$ cat src/rtl/pipeline_fetch_unit_if.sv
// pipeline_fetch_unit_if: request/response bus to instruction memory, redirect
// input and the decode-side valid/ready handshake of the fetch front end.
interface pipeline_fetch_unit_if #(
    parameter int ADDR_W = 32,
    parameter int DATA_W = 32
);
    logic              imem_req_valid;
    logic [ADDR_W-1:0] imem_req_addr;
    logic              imem_req_ready;
    logic              imem_rsp_valid;
    logic [DATA_W-1:0] imem_rsp_data;
    logic              redirect_valid;
    logic [ADDR_W-1:0] redirect_pc;
    logic              if_valid;
    logic [DATA_W-1:0] if_instr;
    logic [ADDR_W-1:0] if_pc;
    logic              if_ready;

    modport master (
        output imem_req_valid, imem_req_addr, if_valid, if_instr, if_pc,
        input  imem_req_ready, imem_rsp_valid, imem_rsp_data,
               redirect_valid, redirect_pc, if_ready
    );

    modport slave (
        input  imem_req_valid, imem_req_addr, if_valid, if_instr, if_pc,
        output imem_req_ready, imem_rsp_valid, imem_rsp_data,
               redirect_valid, redirect_pc, if_ready
    );
endinterface

$ cat src/rtl/pipeline_fetch_unit.sv
// pipeline_fetch_unit: in-order instruction fetch front end. Issues word
// fetches under a credit limit, buffers returned words with their PCs in a
// shift-register prefetch FIFO whose entry 0 drives decode directly, and drops
// responses that belong to fetches made before a branch redirect.
// Optional feature macro: FETCH_STALL_CNT_EN adds the stall_cnt starvation counter.
module pipeline_fetch_unit #(
    parameter int                ADDR_W     = 32,
    parameter int                DATA_W     = 32,
    parameter int                FIFO_DEPTH = 4,
    parameter logic [ADDR_W-1:0] RESET_PC   = {ADDR_W{1'b0}}
) (
    input  logic                  clk,
    input  logic                  reset,
    pipeline_fetch_unit_if.master bus
`ifdef FETCH_STALL_CNT_EN
    ,
    output logic [31:0]           stall_cnt
`endif
);
    localparam int CW = $clog2(FIFO_DEPTH) + 1;
    localparam int IW = $clog2(FIFO_DEPTH);
    localparam logic [CW:0]       DEPTH_C   = (CW+1)'(FIFO_DEPTH);
    localparam logic [ADDR_W-1:0] PC_STEP_C = {{(ADDR_W-3){1'b0}}, 3'b100};
    localparam logic [CW-1:0]     CNT_ZERO  = {CW{1'b0}};

    typedef enum logic [0:0] {RUN = 1'b0, DRAIN = 1'b1} state_t;

    state_t                state_r;
    logic [ADDR_W-1:0]     fetch_pc_r;
    logic [ADDR_W-1:0]     rsp_pc_r;
    logic [CW-1:0]         outstanding_r;
    logic [CW-1:0]         stale_r;
    logic [CW-1:0]         count_r;
    logic [FIFO_DEPTH-1:0] ent_vld_r;
    logic [ADDR_W-1:0]     ent_pc_r    [FIFO_DEPTH];
    logic [DATA_W-1:0]     ent_instr_r [FIFO_DEPTH];

    logic                  credit_ok_s;
    logic                  req_valid_s;
    logic                  accept_s;
    logic                  pop_s;
    logic                  rsp_live_s;
    logic                  rsp_drop_s;
    logic [CW-1:0]         push_idx_s;
    logic [CW-1:0]         outstanding_nxt_s;
    logic [CW-1:0]         stale_nxt_s;
    logic [CW-1:0]         count_nxt_s;

    function automatic logic [CW-1:0] to_cnt(input logic b);
        to_cnt = {{(CW-1){1'b0}}, b};
    endfunction

    // Buffered plus in-flight words never exceed the FIFO, so a push always has room.
    assign credit_ok_s = ({1'b0, count_r} + {1'b0, outstanding_r}) < DEPTH_C;
    assign req_valid_s = reset && credit_ok_s && !bus.redirect_valid;
    assign accept_s    = req_valid_s && bus.imem_req_ready;
    assign pop_s       = ent_vld_r[0] && bus.if_ready;
    assign rsp_live_s  = bus.imem_rsp_valid && (state_r == RUN) && !bus.redirect_valid;
    assign rsp_drop_s  = bus.imem_rsp_valid && (state_r == DRAIN) && !bus.redirect_valid;
    assign push_idx_s  = count_r - to_cnt(pop_s);

    // Next values of the in-flight counters and FIFO occupancy; redirect dominates.
    always_comb begin
        outstanding_nxt_s = outstanding_r;
        stale_nxt_s       = stale_r;
        count_nxt_s       = count_r;
        if (bus.redirect_valid) begin
            outstanding_nxt_s = CNT_ZERO;
            stale_nxt_s       = stale_r + outstanding_r - to_cnt(bus.imem_rsp_valid);
            count_nxt_s       = CNT_ZERO;
        end else begin
            outstanding_nxt_s = outstanding_r + to_cnt(accept_s) - to_cnt(rsp_live_s);
            count_nxt_s       = count_r + to_cnt(rsp_live_s) - to_cnt(pop_s);
            if (rsp_drop_s) begin
                stale_nxt_s = stale_r - to_cnt(1'b1);
            end else begin
                stale_nxt_s = stale_r;
            end
        end
    end

    // Fetch control FSM: RUN accepts responses, DRAIN discards pre-redirect ones.
    always_ff @(posedge clk or negedge reset) begin
        if (!reset) begin
            state_r       <= RUN;
            fetch_pc_r    <= RESET_PC;
            rsp_pc_r      <= RESET_PC;
            outstanding_r <= CNT_ZERO;
            stale_r       <= CNT_ZERO;
            count_r       <= CNT_ZERO;
        end else begin
            outstanding_r <= outstanding_nxt_s;
            stale_r       <= stale_nxt_s;
            count_r       <= count_nxt_s;
            case (state_r)
                RUN:     state_r <= (stale_nxt_s != CNT_ZERO) ? DRAIN : RUN;
                DRAIN:   state_r <= (stale_nxt_s == CNT_ZERO) ? RUN : DRAIN;
                default: state_r <= RUN;
            endcase
            if (bus.redirect_valid) begin
                fetch_pc_r <= bus.redirect_pc;
                rsp_pc_r   <= bus.redirect_pc;
            end else begin
                if (accept_s) begin
                    fetch_pc_r <= fetch_pc_r + PC_STEP_C;
                end
                if (rsp_live_s) begin
                    rsp_pc_r <= rsp_pc_r + PC_STEP_C;
                end
            end
        end
    end

    // Prefetch FIFO as a shift register: pops shift toward entry 0, pushes land behind the last valid.
    always_ff @(posedge clk or negedge reset) begin
        if (!reset) begin
            ent_vld_r <= {FIFO_DEPTH{1'b0}};
            for (int i = 0; i < FIFO_DEPTH; i++) begin
                ent_pc_r[i]    <= {ADDR_W{1'b0}};
                ent_instr_r[i] <= {DATA_W{1'b0}};
            end
        end else if (bus.redirect_valid) begin
            ent_vld_r <= {FIFO_DEPTH{1'b0}};
        end else begin
            if (pop_s) begin
                for (int i = 0; i < FIFO_DEPTH-1; i++) begin
                    ent_vld_r[i]   <= ent_vld_r[i+1];
                    ent_pc_r[i]    <= ent_pc_r[i+1];
                    ent_instr_r[i] <= ent_instr_r[i+1];
                end
                ent_vld_r[FIFO_DEPTH-1]   <= 1'b0;
                ent_pc_r[FIFO_DEPTH-1]    <= {ADDR_W{1'b0}};
                ent_instr_r[FIFO_DEPTH-1] <= {DATA_W{1'b0}};
            end
            if (rsp_live_s) begin
                ent_vld_r[push_idx_s[IW-1:0]]   <= 1'b1;
                ent_pc_r[push_idx_s[IW-1:0]]    <= rsp_pc_r;
                ent_instr_r[push_idx_s[IW-1:0]] <= bus.imem_rsp_data;
            end
        end
    end

    assign bus.imem_req_valid = req_valid_s;
    assign bus.imem_req_addr  = fetch_pc_r;
    assign bus.if_valid       = ent_vld_r[0];
    assign bus.if_pc          = ent_pc_r[0];
    assign bus.if_instr       = ent_instr_r[0];

`ifdef FETCH_STALL_CNT_EN
    logic [31:0] stall_cnt_r;

    // Count cycles where decode is ready but nothing is buffered, saturating at all-ones.
    always_ff @(posedge clk or negedge reset) begin
        if (!reset) begin
            stall_cnt_r <= 32'h0000_0000;
        end else if (bus.if_ready && !ent_vld_r[0] && (stall_cnt_r != 32'hFFFF_FFFF)) begin
            stall_cnt_r <= stall_cnt_r + 32'h0000_0001;
        end else begin
            stall_cnt_r <= stall_cnt_r;
        end
    end

    assign stall_cnt = stall_cnt_r;
`endif
endmodule

$ cat src/flat_wrapper.sv
// flat-port wrapper written by rule: the top's interface ports become plain ports
module pipeline_fetch_unit_flat 
#(
    parameter int                ADDR_W     = 32,
    parameter int                DATA_W     = 32,
    parameter int                FIFO_DEPTH = 4,
    parameter logic [ADDR_W-1:0] RESET_PC   = {ADDR_W{1'b0}}
)
  (clk, reset, bus_imem_req_valid, bus_imem_req_addr, bus_if_valid, bus_if_instr, bus_if_pc, bus_imem_req_ready, bus_imem_rsp_valid, bus_imem_rsp_data, bus_redirect_valid, bus_redirect_pc, bus_if_ready);
  pipeline_fetch_unit_if #(.ADDR_W(ADDR_W), .DATA_W(DATA_W)) bus_i ();
  input  logic clk;
  input  logic reset;
  output wire logic [$bits(bus_i.imem_req_valid)-1:0] bus_imem_req_valid;
  output wire logic [$bits(bus_i.imem_req_addr)-1:0] bus_imem_req_addr;
  output wire logic [$bits(bus_i.if_valid)-1:0] bus_if_valid;
  output wire logic [$bits(bus_i.if_instr)-1:0] bus_if_instr;
  output wire logic [$bits(bus_i.if_pc)-1:0] bus_if_pc;
  input wire logic [$bits(bus_i.imem_req_ready)-1:0] bus_imem_req_ready;
  input wire logic [$bits(bus_i.imem_rsp_valid)-1:0] bus_imem_rsp_valid;
  input wire logic [$bits(bus_i.imem_rsp_data)-1:0] bus_imem_rsp_data;
  input wire logic [$bits(bus_i.redirect_valid)-1:0] bus_redirect_valid;
  input wire logic [$bits(bus_i.redirect_pc)-1:0] bus_redirect_pc;
  input wire logic [$bits(bus_i.if_ready)-1:0] bus_if_ready;
  assign bus_imem_req_valid = bus_i.imem_req_valid;
  assign bus_imem_req_addr = bus_i.imem_req_addr;
  assign bus_if_valid = bus_i.if_valid;
  assign bus_if_instr = bus_i.if_instr;
  assign bus_if_pc = bus_i.if_pc;
  assign bus_i.imem_req_ready = bus_imem_req_ready;
  assign bus_i.imem_rsp_valid = bus_imem_rsp_valid;
  assign bus_i.imem_rsp_data = bus_imem_rsp_data;
  assign bus_i.redirect_valid = bus_redirect_valid;
  assign bus_i.redirect_pc = bus_redirect_pc;
  assign bus_i.if_ready = bus_if_ready;
  pipeline_fetch_unit #(.ADDR_W(ADDR_W), .DATA_W(DATA_W), .FIFO_DEPTH(FIFO_DEPTH), .RESET_PC(RESET_PC)) u_core (.clk(clk), .reset(reset), .bus(bus_i));
endmodule
$ cat config.mk
export PLATFORM = asap7
export DESIGN_NAME = pipeline_fetch_unit_flat
export DESIGN_NICKNAME = d
export VERILOG_FILES = /design/src/rtl/pipeline_fetch_unit_if.sv /design/src/rtl/pipeline_fetch_unit.sv /design/src/flat_wrapper.sv
export SDC_FILE = /design/constraint.sdc
export NUM_CORES = 1
export LEC_CHECK = 0
export BUFFER_PORTS_ARGS = -buffer_cell BUFx2_ASAP7_75t_R
export CAP_MARGIN = 40
export CORE_MARGIN = 1.2
export CORE_UTILIZATION = 56
export CORNER = TC
export CTS_BUF_LIST = BUFx2_ASAP7_75t_R BUFx4_ASAP7_75t_R BUFx8_ASAP7_75t_R
export DETAILED_ROUTE_END_ITERATION = 10
export HOLD_SLACK_MARGIN = 8.0
export PLACE_DENSITY = 0.85
export SETUP_SLACK_MARGIN = 5.0
export SLEW_MARGIN = 0
export SYNTH_ARGS = -nofsm -noshare
export SYNTH_HDL_FRONTEND = slang
export SYNTH_SLANG_ARGS = --single-unit
$ cat constraint.sdc
# times in ps, capacitances in fF
create_clock -name clk -period 370 [get_ports clk]
set_input_delay 55.5 -clock clk [delete_from_list [all_inputs] [get_ports clk]]
set_output_delay 55.5 -clock clk [all_outputs]
set_load 0.5 [all_outputs]
==> summary.md, run 1 <==
| Metric | Value |
|---|---|
| Routed wire length | approximately 5.6 mm |
| PwrDens | between 10,000 and 15,000 nW/µm² |
| Die area | approximately 560 µm² |
| Final Util | between 60% and 70% |
| FMAX | between 2000 and 3000 MHz |
| Syn Area/Cell | 0.141 µm² |
| Fin crit period | around 350 ps |
| M4 wire length | 823 µm |
| Share of cells above drive strength 1 | roughly 28% |
| # hold bufs at CTS | 70 |
| Mapped Cells | approximately 1,800 |
| TritonCTS clock tree | built |
| PostCTS Resize Cnt | 0 |
| Largest net degree at the start of global routing | about 120 |
| 1st-pass router iterations | 5 |
| #FFs+latches synth | roughly 330 |
| Vias in the first global route | around 17,000 |
| Crit path kind | reg2out |
| Status | completed |
| Final period utilization | a little over nine tenths |
| Most frequent cells in the layout | DFFASRHQNx1 (332), TIEHIx1 (332), INVx1 (301), AO21x1 (261), BUFx2 (260) |
| Synth area leaders | DFFASRHQNx1 (49%), OA211x2 (9.1%), AO21x1 (8.9%) |
| Root Buffer | BUFx8 |
| CP Max Fanout | 7 |
| Register area share after synthesis | approximately half |
| Post-Route Skew | roughly 7.8 ps |
| Final Slew Violations | 0 |
| M2 Routed Length | 1.86 mm |
| Crit start category | flop |
| Core area | ~450 µm² |
| Final hold vios | 0 |
| Uppermost layer routed | M5 |
| M3 WL | around 2.7 mm |
| Slew @ Worst Pin | approximately 160 ps |
| Initial Util | between 50% and 60% |
| Via density | around 7.5 |
| Dpl hpwl | between 3 and 4 mm |
| Post-synthesis cell type count | 34 |
| Worst-path clk slew | ~15 ps |
| Die width | roughly 24 µm |
| Critical path arrival | 292 ps |
| Leakage | approximately 190 nW |
| Syn Std Cell Area | 255 µm² |
| Residual DRC | 0 |
| Area grow syn2layout | 15.0% |
| I/O pins | ~170 |
| WP data required | around 310 ps |
| Die height | 23.8 µm |
| Total grt overflow | 0 |
| # H-tree levels | 2 |
| GRT Total Usage | between 10% and 20% |
| Diodes inserted | 0 |
| Clk buf depth | 3 |
| RSZ-0062 raised after global routing | no |
| CTS buffer count | 41 |
| First-pass GRT wire length | between 8 and 9 mm |
| Number of synthesis warnings | 1 |
| Skew-Pair Late Insertion Delay | slightly below 90 ps |
| Slew HR | approximately 49% |
| IO Port Bufs | 167 |
| Top-area cell type share of the netlist area | between 40% and 50% |
| FP Rows | 78 |
| Routed wire per std cell | 2.26 µm |
| Max cap viols | 0 |
| Fillers | 2,130 |
| Post-synth top area cell | DFFASRHQNx1 |
| Setup TNS | 0 ps |
| Final #Nets | between 2,000 and 2,500 |
| VDD IR max | roughly 7.4 mV |
| Vias | between 15,000 and 20,000 |
| CP Capture Type | output port |
| Final Total Pwr | between 3 and 4 mW |
| Placer congestion estimate | about 0.56 |
| Starting DRT DRC Count | around 630 |
| ANT nets after route | 0 |
| Worst min path class | in2reg |
| Setup bufs post-CTS | 0 |
| Clk sinks | ~330 |
| Final Setup Violations | 0 |
[synthesized netlist by cell type]
cell	instances
DFFASRHQNx1	332
INVx1	301
AO21x1	261
NAND2x1	199
OA211x2	199
BUFx2	173
AO22x1	68
OR3x1	37
AND2x2	35
XNOR2x2	34
OR4x1	30
BUFx3	20
AO32x1	18
NOR2x1	18
OAI21x1	15
AND3x1	13
AO221x1	10
OR5x1	9
OA21x2	7
AND4x1	4
AND5x1	4
AOI21x1	4
OR2x2	4
XNOR2x1	4
FAx1	3
NOR3x1	3
AO211x2	2
XOR2x2	2
AO21x2	1
AO31x2	1
BUFx4f	1
INVx2	1
OA33x2	1
TIEHIx1	1
[flip-flops by register name (all words and copies together) (netlist names)]
name                      count
u_core.ent_instr_r           96
u_core.ent_pc_r              96
u_core.bus.if_instr          32
u_core.bus.if_pc             32
u_core.bus.imem_req_addr     31
u_core.rsp_pc_r              31
u_core.ent_vld_r              4
u_core.count_r                3
u_core.outstanding_r          3
u_core.stale_r                3
u_core.state_r                1
[area by class of cell]
class / instances / area (µm²) / share of cell area, %
sequential: 332 / 126 / 42.9
multi-input combinational: 986 / 102 / 34.8
timing repair buffer: 287 / 23.5 / 8.01
tie: 332 / 14.5 / 4.95
inverter: 302 / 13.2 / 4.51
clock buffer: 62 / 9.21 / 3.14
tap: 156 / 4.55 / 1.55
clock inverter: 9 / 0.627 / 0.214
[final timing paths]
kind | start | endpoint | slack [ps] | cells after the start
max | u_core.outstanding_r[1] | bus_imem_req_valid | 22 | 4
min | bus_imem_rsp_data[14] | u_core.bus.if_instr[14] | 12 | 3
max reg2reg | u_core.bus.imem_req_addr[2] | u_core.bus.imem_req_addr[27] | 29 | 6
min reg2reg | u_core.ent_instr_r[9] | u_core.ent_instr_r[9] | 68 | 2
max in group asynchronous | reset | u_core.bus.imem_req_addr[3] | 155 | 5
min in group asynchronous | reset | u_core.bus.if_pc[31] | 24 | 3
[critical path, stage by stage, from the launching register on]
cell and delay [ps]:
DFFASRHQNx1 89, OR3x1 43, AND5x2 33, OA21x2 22, BUFx2 19
[logic make-up (layout without fill, tap and decap cells)]
group | Yosys count | count (layout) | synth area share (%)
AO/OA/AOI/OAI | 587 | 587 | 24.4
XOR/XNOR | 40 | 40 | 2.54
adder cells (fa/ha/maj) | 3 | 3 | 0.240
buffers and inverters | 496 | 660 | 10.8
flip-flops | 332 | 332 | 49.3
other | 1 | 332 | 0.0171
AND/OR/NAND/NOR | 356 | 356 | 12.6
[where the power goes]
part           switching [mW]  internal, mW
registers               0.252          1.43
logic                   0.531         0.850
clock network           0.384         0.469
total                    1.17          2.75
[layer usage]
layer	up-vias	GRT usage, %
M7	-	0
M6	0	0
M5	0	2.06
M4	150	3.29
M3	1607	23.5
M2	10200	28.9
M1	6641	-
[per-stage QoR]
| stage | worst slack, ps | hold slack, ps | area, µm² | instances |
|---|---|---|---|---|
| floorplan | 5.81 | 34.3 | 270 | 2146 |
| global placement | 37.2 | 65.9 | 278 | 2316 |
| detailed placement | 31.7 | 66.1 | 278 | 2316 |
| CTS | 17.8 | 8.08 | 292 | 2457 |
| global route | 11.1 | 7.87 | 294 | 2466 |
| finish | 22.1 | 11.9 | 294 | 2466 |
No activity file was read; power rests on OpenSTA's default activity.
==> run 2, diff against run 1 <==
--- a/config.mk
+++ b/config.mk
@@ -7,12 +7,13 @@
 export LEC_CHECK = 0
 export BUFFER_PORTS_ARGS = -buffer_cell BUFx2_ASAP7_75t_R
 export CAP_MARGIN = 40
-export CORE_MARGIN = 1.2
+export CORE_MARGIN = 1
 export CORE_UTILIZATION = 56
 export CORNER = TC
 export CTS_BUF_LIST = BUFx2_ASAP7_75t_R BUFx4_ASAP7_75t_R BUFx8_ASAP7_75t_R
 export DETAILED_ROUTE_END_ITERATION = 10
 export HOLD_SLACK_MARGIN = 8.0
+export MAX_ROUTING_LAYER = M5
 export PLACE_DENSITY = 0.85
 export SETUP_SLACK_MARGIN = 5.0
 export SLEW_MARGIN = 0
==> run 2 against run 1 <==
Non-clock buffer count shrank 4. Sequential cell count is the same. Setup slack lost 9.5 ps. Sequential power is essentially flat. Critical path depth grew 1. The flow now finishes with violations (slew limit). Register-to-register slack lost 17 ps. Sequential share of layout area is essentially flat. Global-route usage grew 3.8 points. Combinational power is essentially flat. Clock power grew 6.0%. Final cell count shrank 0.28%.
==> summary.md, run 2 (synthesis results as in run 1) <==
| Metric | Value |
|---|---|
| R2R cell count | 5 (was 6) |
| Die width | 23.4 µm (was 23.8 µm) |
| Share of cells above drive strength 1 | 27.7% (was 28.0%) |
| Setup TNS | 0 ps (unchanged) |
| M3 WL | 2.64 mm (was 2.74 mm) |
| Placer congestion estimate | 0.649 (was 0.556) |
| Slew HR | -11.1% (was 49.3%) |
| Via density | 7.51 (was 7.52) |
| Final Setup Violations | 0 (unchanged) |
| CTS buffer count | 41 (unchanged) |
| Max stage delay on crit path | 81 ps (was 89 ps) |
| # H-tree levels | 2 (unchanged) |
| Worst-path clk slew | 16 ps (was 15 ps) |
| M2 Routed Length | 1.84 mm (was 1.86 mm) |
| Dpl hpwl | 3.63 mm (was 3.68 mm) |
| VDD IR max | 7.13 mV (was 7.42 mV) |
| Worst min path class | in2reg (unchanged) |
| Setup bufs post-CTS | 0 (unchanged) |
| Vias | 18,500 (was 18,600) |
| Slew @ Worst Pin | 355 ps (was 162 ps) |
| Final #Nets | 2,351 (was 2,355) |
| Starting DRT DRC Count | 710 (was 629) |
| Largest registers | u_core.ent_instr_r x96, u_core.ent_pc_r x96 (unchanged) |
| FP Rows | 78 (unchanged) |
| Largest net degree at the start of global routing | 140 (was 117) |
| Hold path cells | 3 (unchanged) |
| R2R setup slack | 13 ps (was 29 ps) |
| Status | finished with violations (was completed) |
| Area grow syn2layout | 15.0% (about the same) |
| Violated checks | slew limit |
| Reg-to-reg critical path startpoint | u_core.ent_vld_r[0] (was u_core.bus.imem_req_addr[2]) |
| Residual DRC | 0 (unchanged) |
| 1st-pass router iterations | 4 (was 5) |
| FMAX | 2800 MHz (was 2870 MHz) |
| Crit-path slowest cell | DFFASRHQNx1 (unchanged) |
| Clk buf depth | 3 (unchanged) |
| Worst path cell trace | OR3x1 > BUFx24 > NAND2x1 > OA211x2 > AO21x1 (was OR3x1 > AND5x2 > OA21x2 > BUFx2) |
| Final hold vios | 0 (unchanged) |
| Total grt overflow | 0 (unchanged) |
| Routed wire per std cell | 2.19 µm (was 2.26 µm) |
| Final Util | 65.5% (about the same) |
| PwrDens | 13,500 nW/µm² (was 13,400 nW/µm²) |
| Multi-input logic area | 102 µm² (unchanged) |
| Crit path kind | reg2reg (was reg2out) |
| Fillers | 2,122 (was 2,130) |
| First-pass GRT wire length | 8.53 mm (was 8.82 mm) |
| Vias in the first global route | 16,600 (was 17,000) |
| Most frequent cells in the layout | DFFASRHQNx1 (332), TIEHIx1 (332), INVx1 (301), AO21x1 (261), BUFx2 (249) (was DFFASRHQNx1 (332), TIEHIx1 (332), INVx1 (301), AO21x1 (261), BUFx2 (260)) |
| Hold Crit Start | bus_redirect_pc[16] (was bus_imem_rsp_data[14]) |
| ANT nets after route | 0 (unchanged) |
| Max cap viols | 0 (unchanged) |
| Core area | 448 µm² (unchanged) |
| Diodes inserted | 0 (unchanged) |
| RSZ-0062 raised after global routing | no (unchanged) |
| Root Buffer | BUFx8 (unchanged) |
| Initial Util | 57.0% (unchanged) |
| Final period utilization | 96.6% (was 94.0%) |
| Critical path startpoint | u_core.ent_vld_r[0] (was u_core.outstanding_r[1]) |
| Routed wire length | 5.39 mm (was 5.57 mm) |
| TritonCTS clock tree | built (unchanged) |
| Die height | 23.4 µm (was 23.8 µm) |
| Fin crit period | 357 ps (was 348 ps) |
| CP Capture Type | flop (was output port) |
| M4 wire length | 775 µm (was 823 µm) |
| Leakage | 189 nW (was 188 nW) |
| WP data required | 434 ps (was 315 ps) |
| Clk sinks | 332 (unchanged) |
| Critical path arrival | 422 ps (was 292 ps) |
| IO Port Bufs | 167 (unchanged) |
| Die area | 545 µm² (was 564 µm²) |
| Skew-Pair Late Insertion Delay | 85 ps (was 88 ps) |
| GRT Total Usage | 15.5% (was 11.7%) |
| Final Slew Violations | 45 (was 0) |
| Post-Route Skew | 5.87 ps (was 7.77 ps) |
| Register Area | 126 µm² (unchanged) |
| PostCTS Resize Cnt | 0 (unchanged) |
| Crit start category | flop (unchanged) |
| I/O pins | 168 (unchanged) |
| CP Max Fanout | 112 (was 7) |
run 2: changes by cell type in the layout (fill, tap and decap cells not counted), sizes merged:
cell  before  now
BUF      349  347
INV      311  306
run 2: final timing paths:
path / endpoint
worst max-delay path: u_core.ent_pc_r[34]
worst min-delay path: u_core.bus.imem_req_addr[16]
worst max register to register: u_core.ent_pc_r[34]
worst min register to register: u_core.ent_pc_r[21]
max in group asynchronous: u_core.bus.imem_req_addr[6]
min in group asynchronous: u_core.bus.if_instr[21]
run 2: routing by layer:
layer / global-route usage [%] / vias to the layer above / part of all wire (%)
M1: - / 6628 / -
M2: 29.1 / 10200 / 34
M3: 23.9 / 1516 / 49
M4: 3.41 / 146 / 14
M5: 2.10 / 0 / 2.4
M6: - / 0 / 0
M7: - / - / 0
run 2: through the flow:
step                instances  setup slack, ps  hold slack, ps  area (µm²)  power (mW)
finish                   2459             12.5            11.3         294        3.96
global route             2459             8.49            8.21         294        4.10
CTS                      2450             17.8            8.26         293        3.96
detailed placement       2317             38.8            55.4         278        3.05
global placement         2317             41.9            55.2         278        3.02
floorplan                2146             5.81            34.3         270        2.87
run 2: layout make-up:
class,instances,share of cell area (%)
clock buffer,64,3.50
multi-input combinational,986,34.7
inverter,302,4.50
tie,332,4.95
clock inverter,4,0.104
timing repair buffer,283,7.79
tap,156,1.55
sequential,332,42.9
run 2: critical path: cells and delay by family, from the launching register on:
| family | cells | cell delay [ps] |
|---|---|---|
| AND/OR/NAND/NOR | 2 | 91 |
| flip-flops | 1 | 81 |
| AO/OA/AOI/OAI | 2 | 51 |
| buffers and inverters | 1 | 40 |
run 2: what timing repair did:
item                                   CTS  global route
endpoints found under the hold margin  170            15
hold buffers                            65             9
setup endpoints to repair                0             0
run 2: power breakdown:
group	total (mW)	internal [mW]	switching, mW
clock network	0.905	0.528	0.377
logic	1.37	0.849	0.525
registers	1.68	1.43	0.249
total	3.96	2.81	1.15
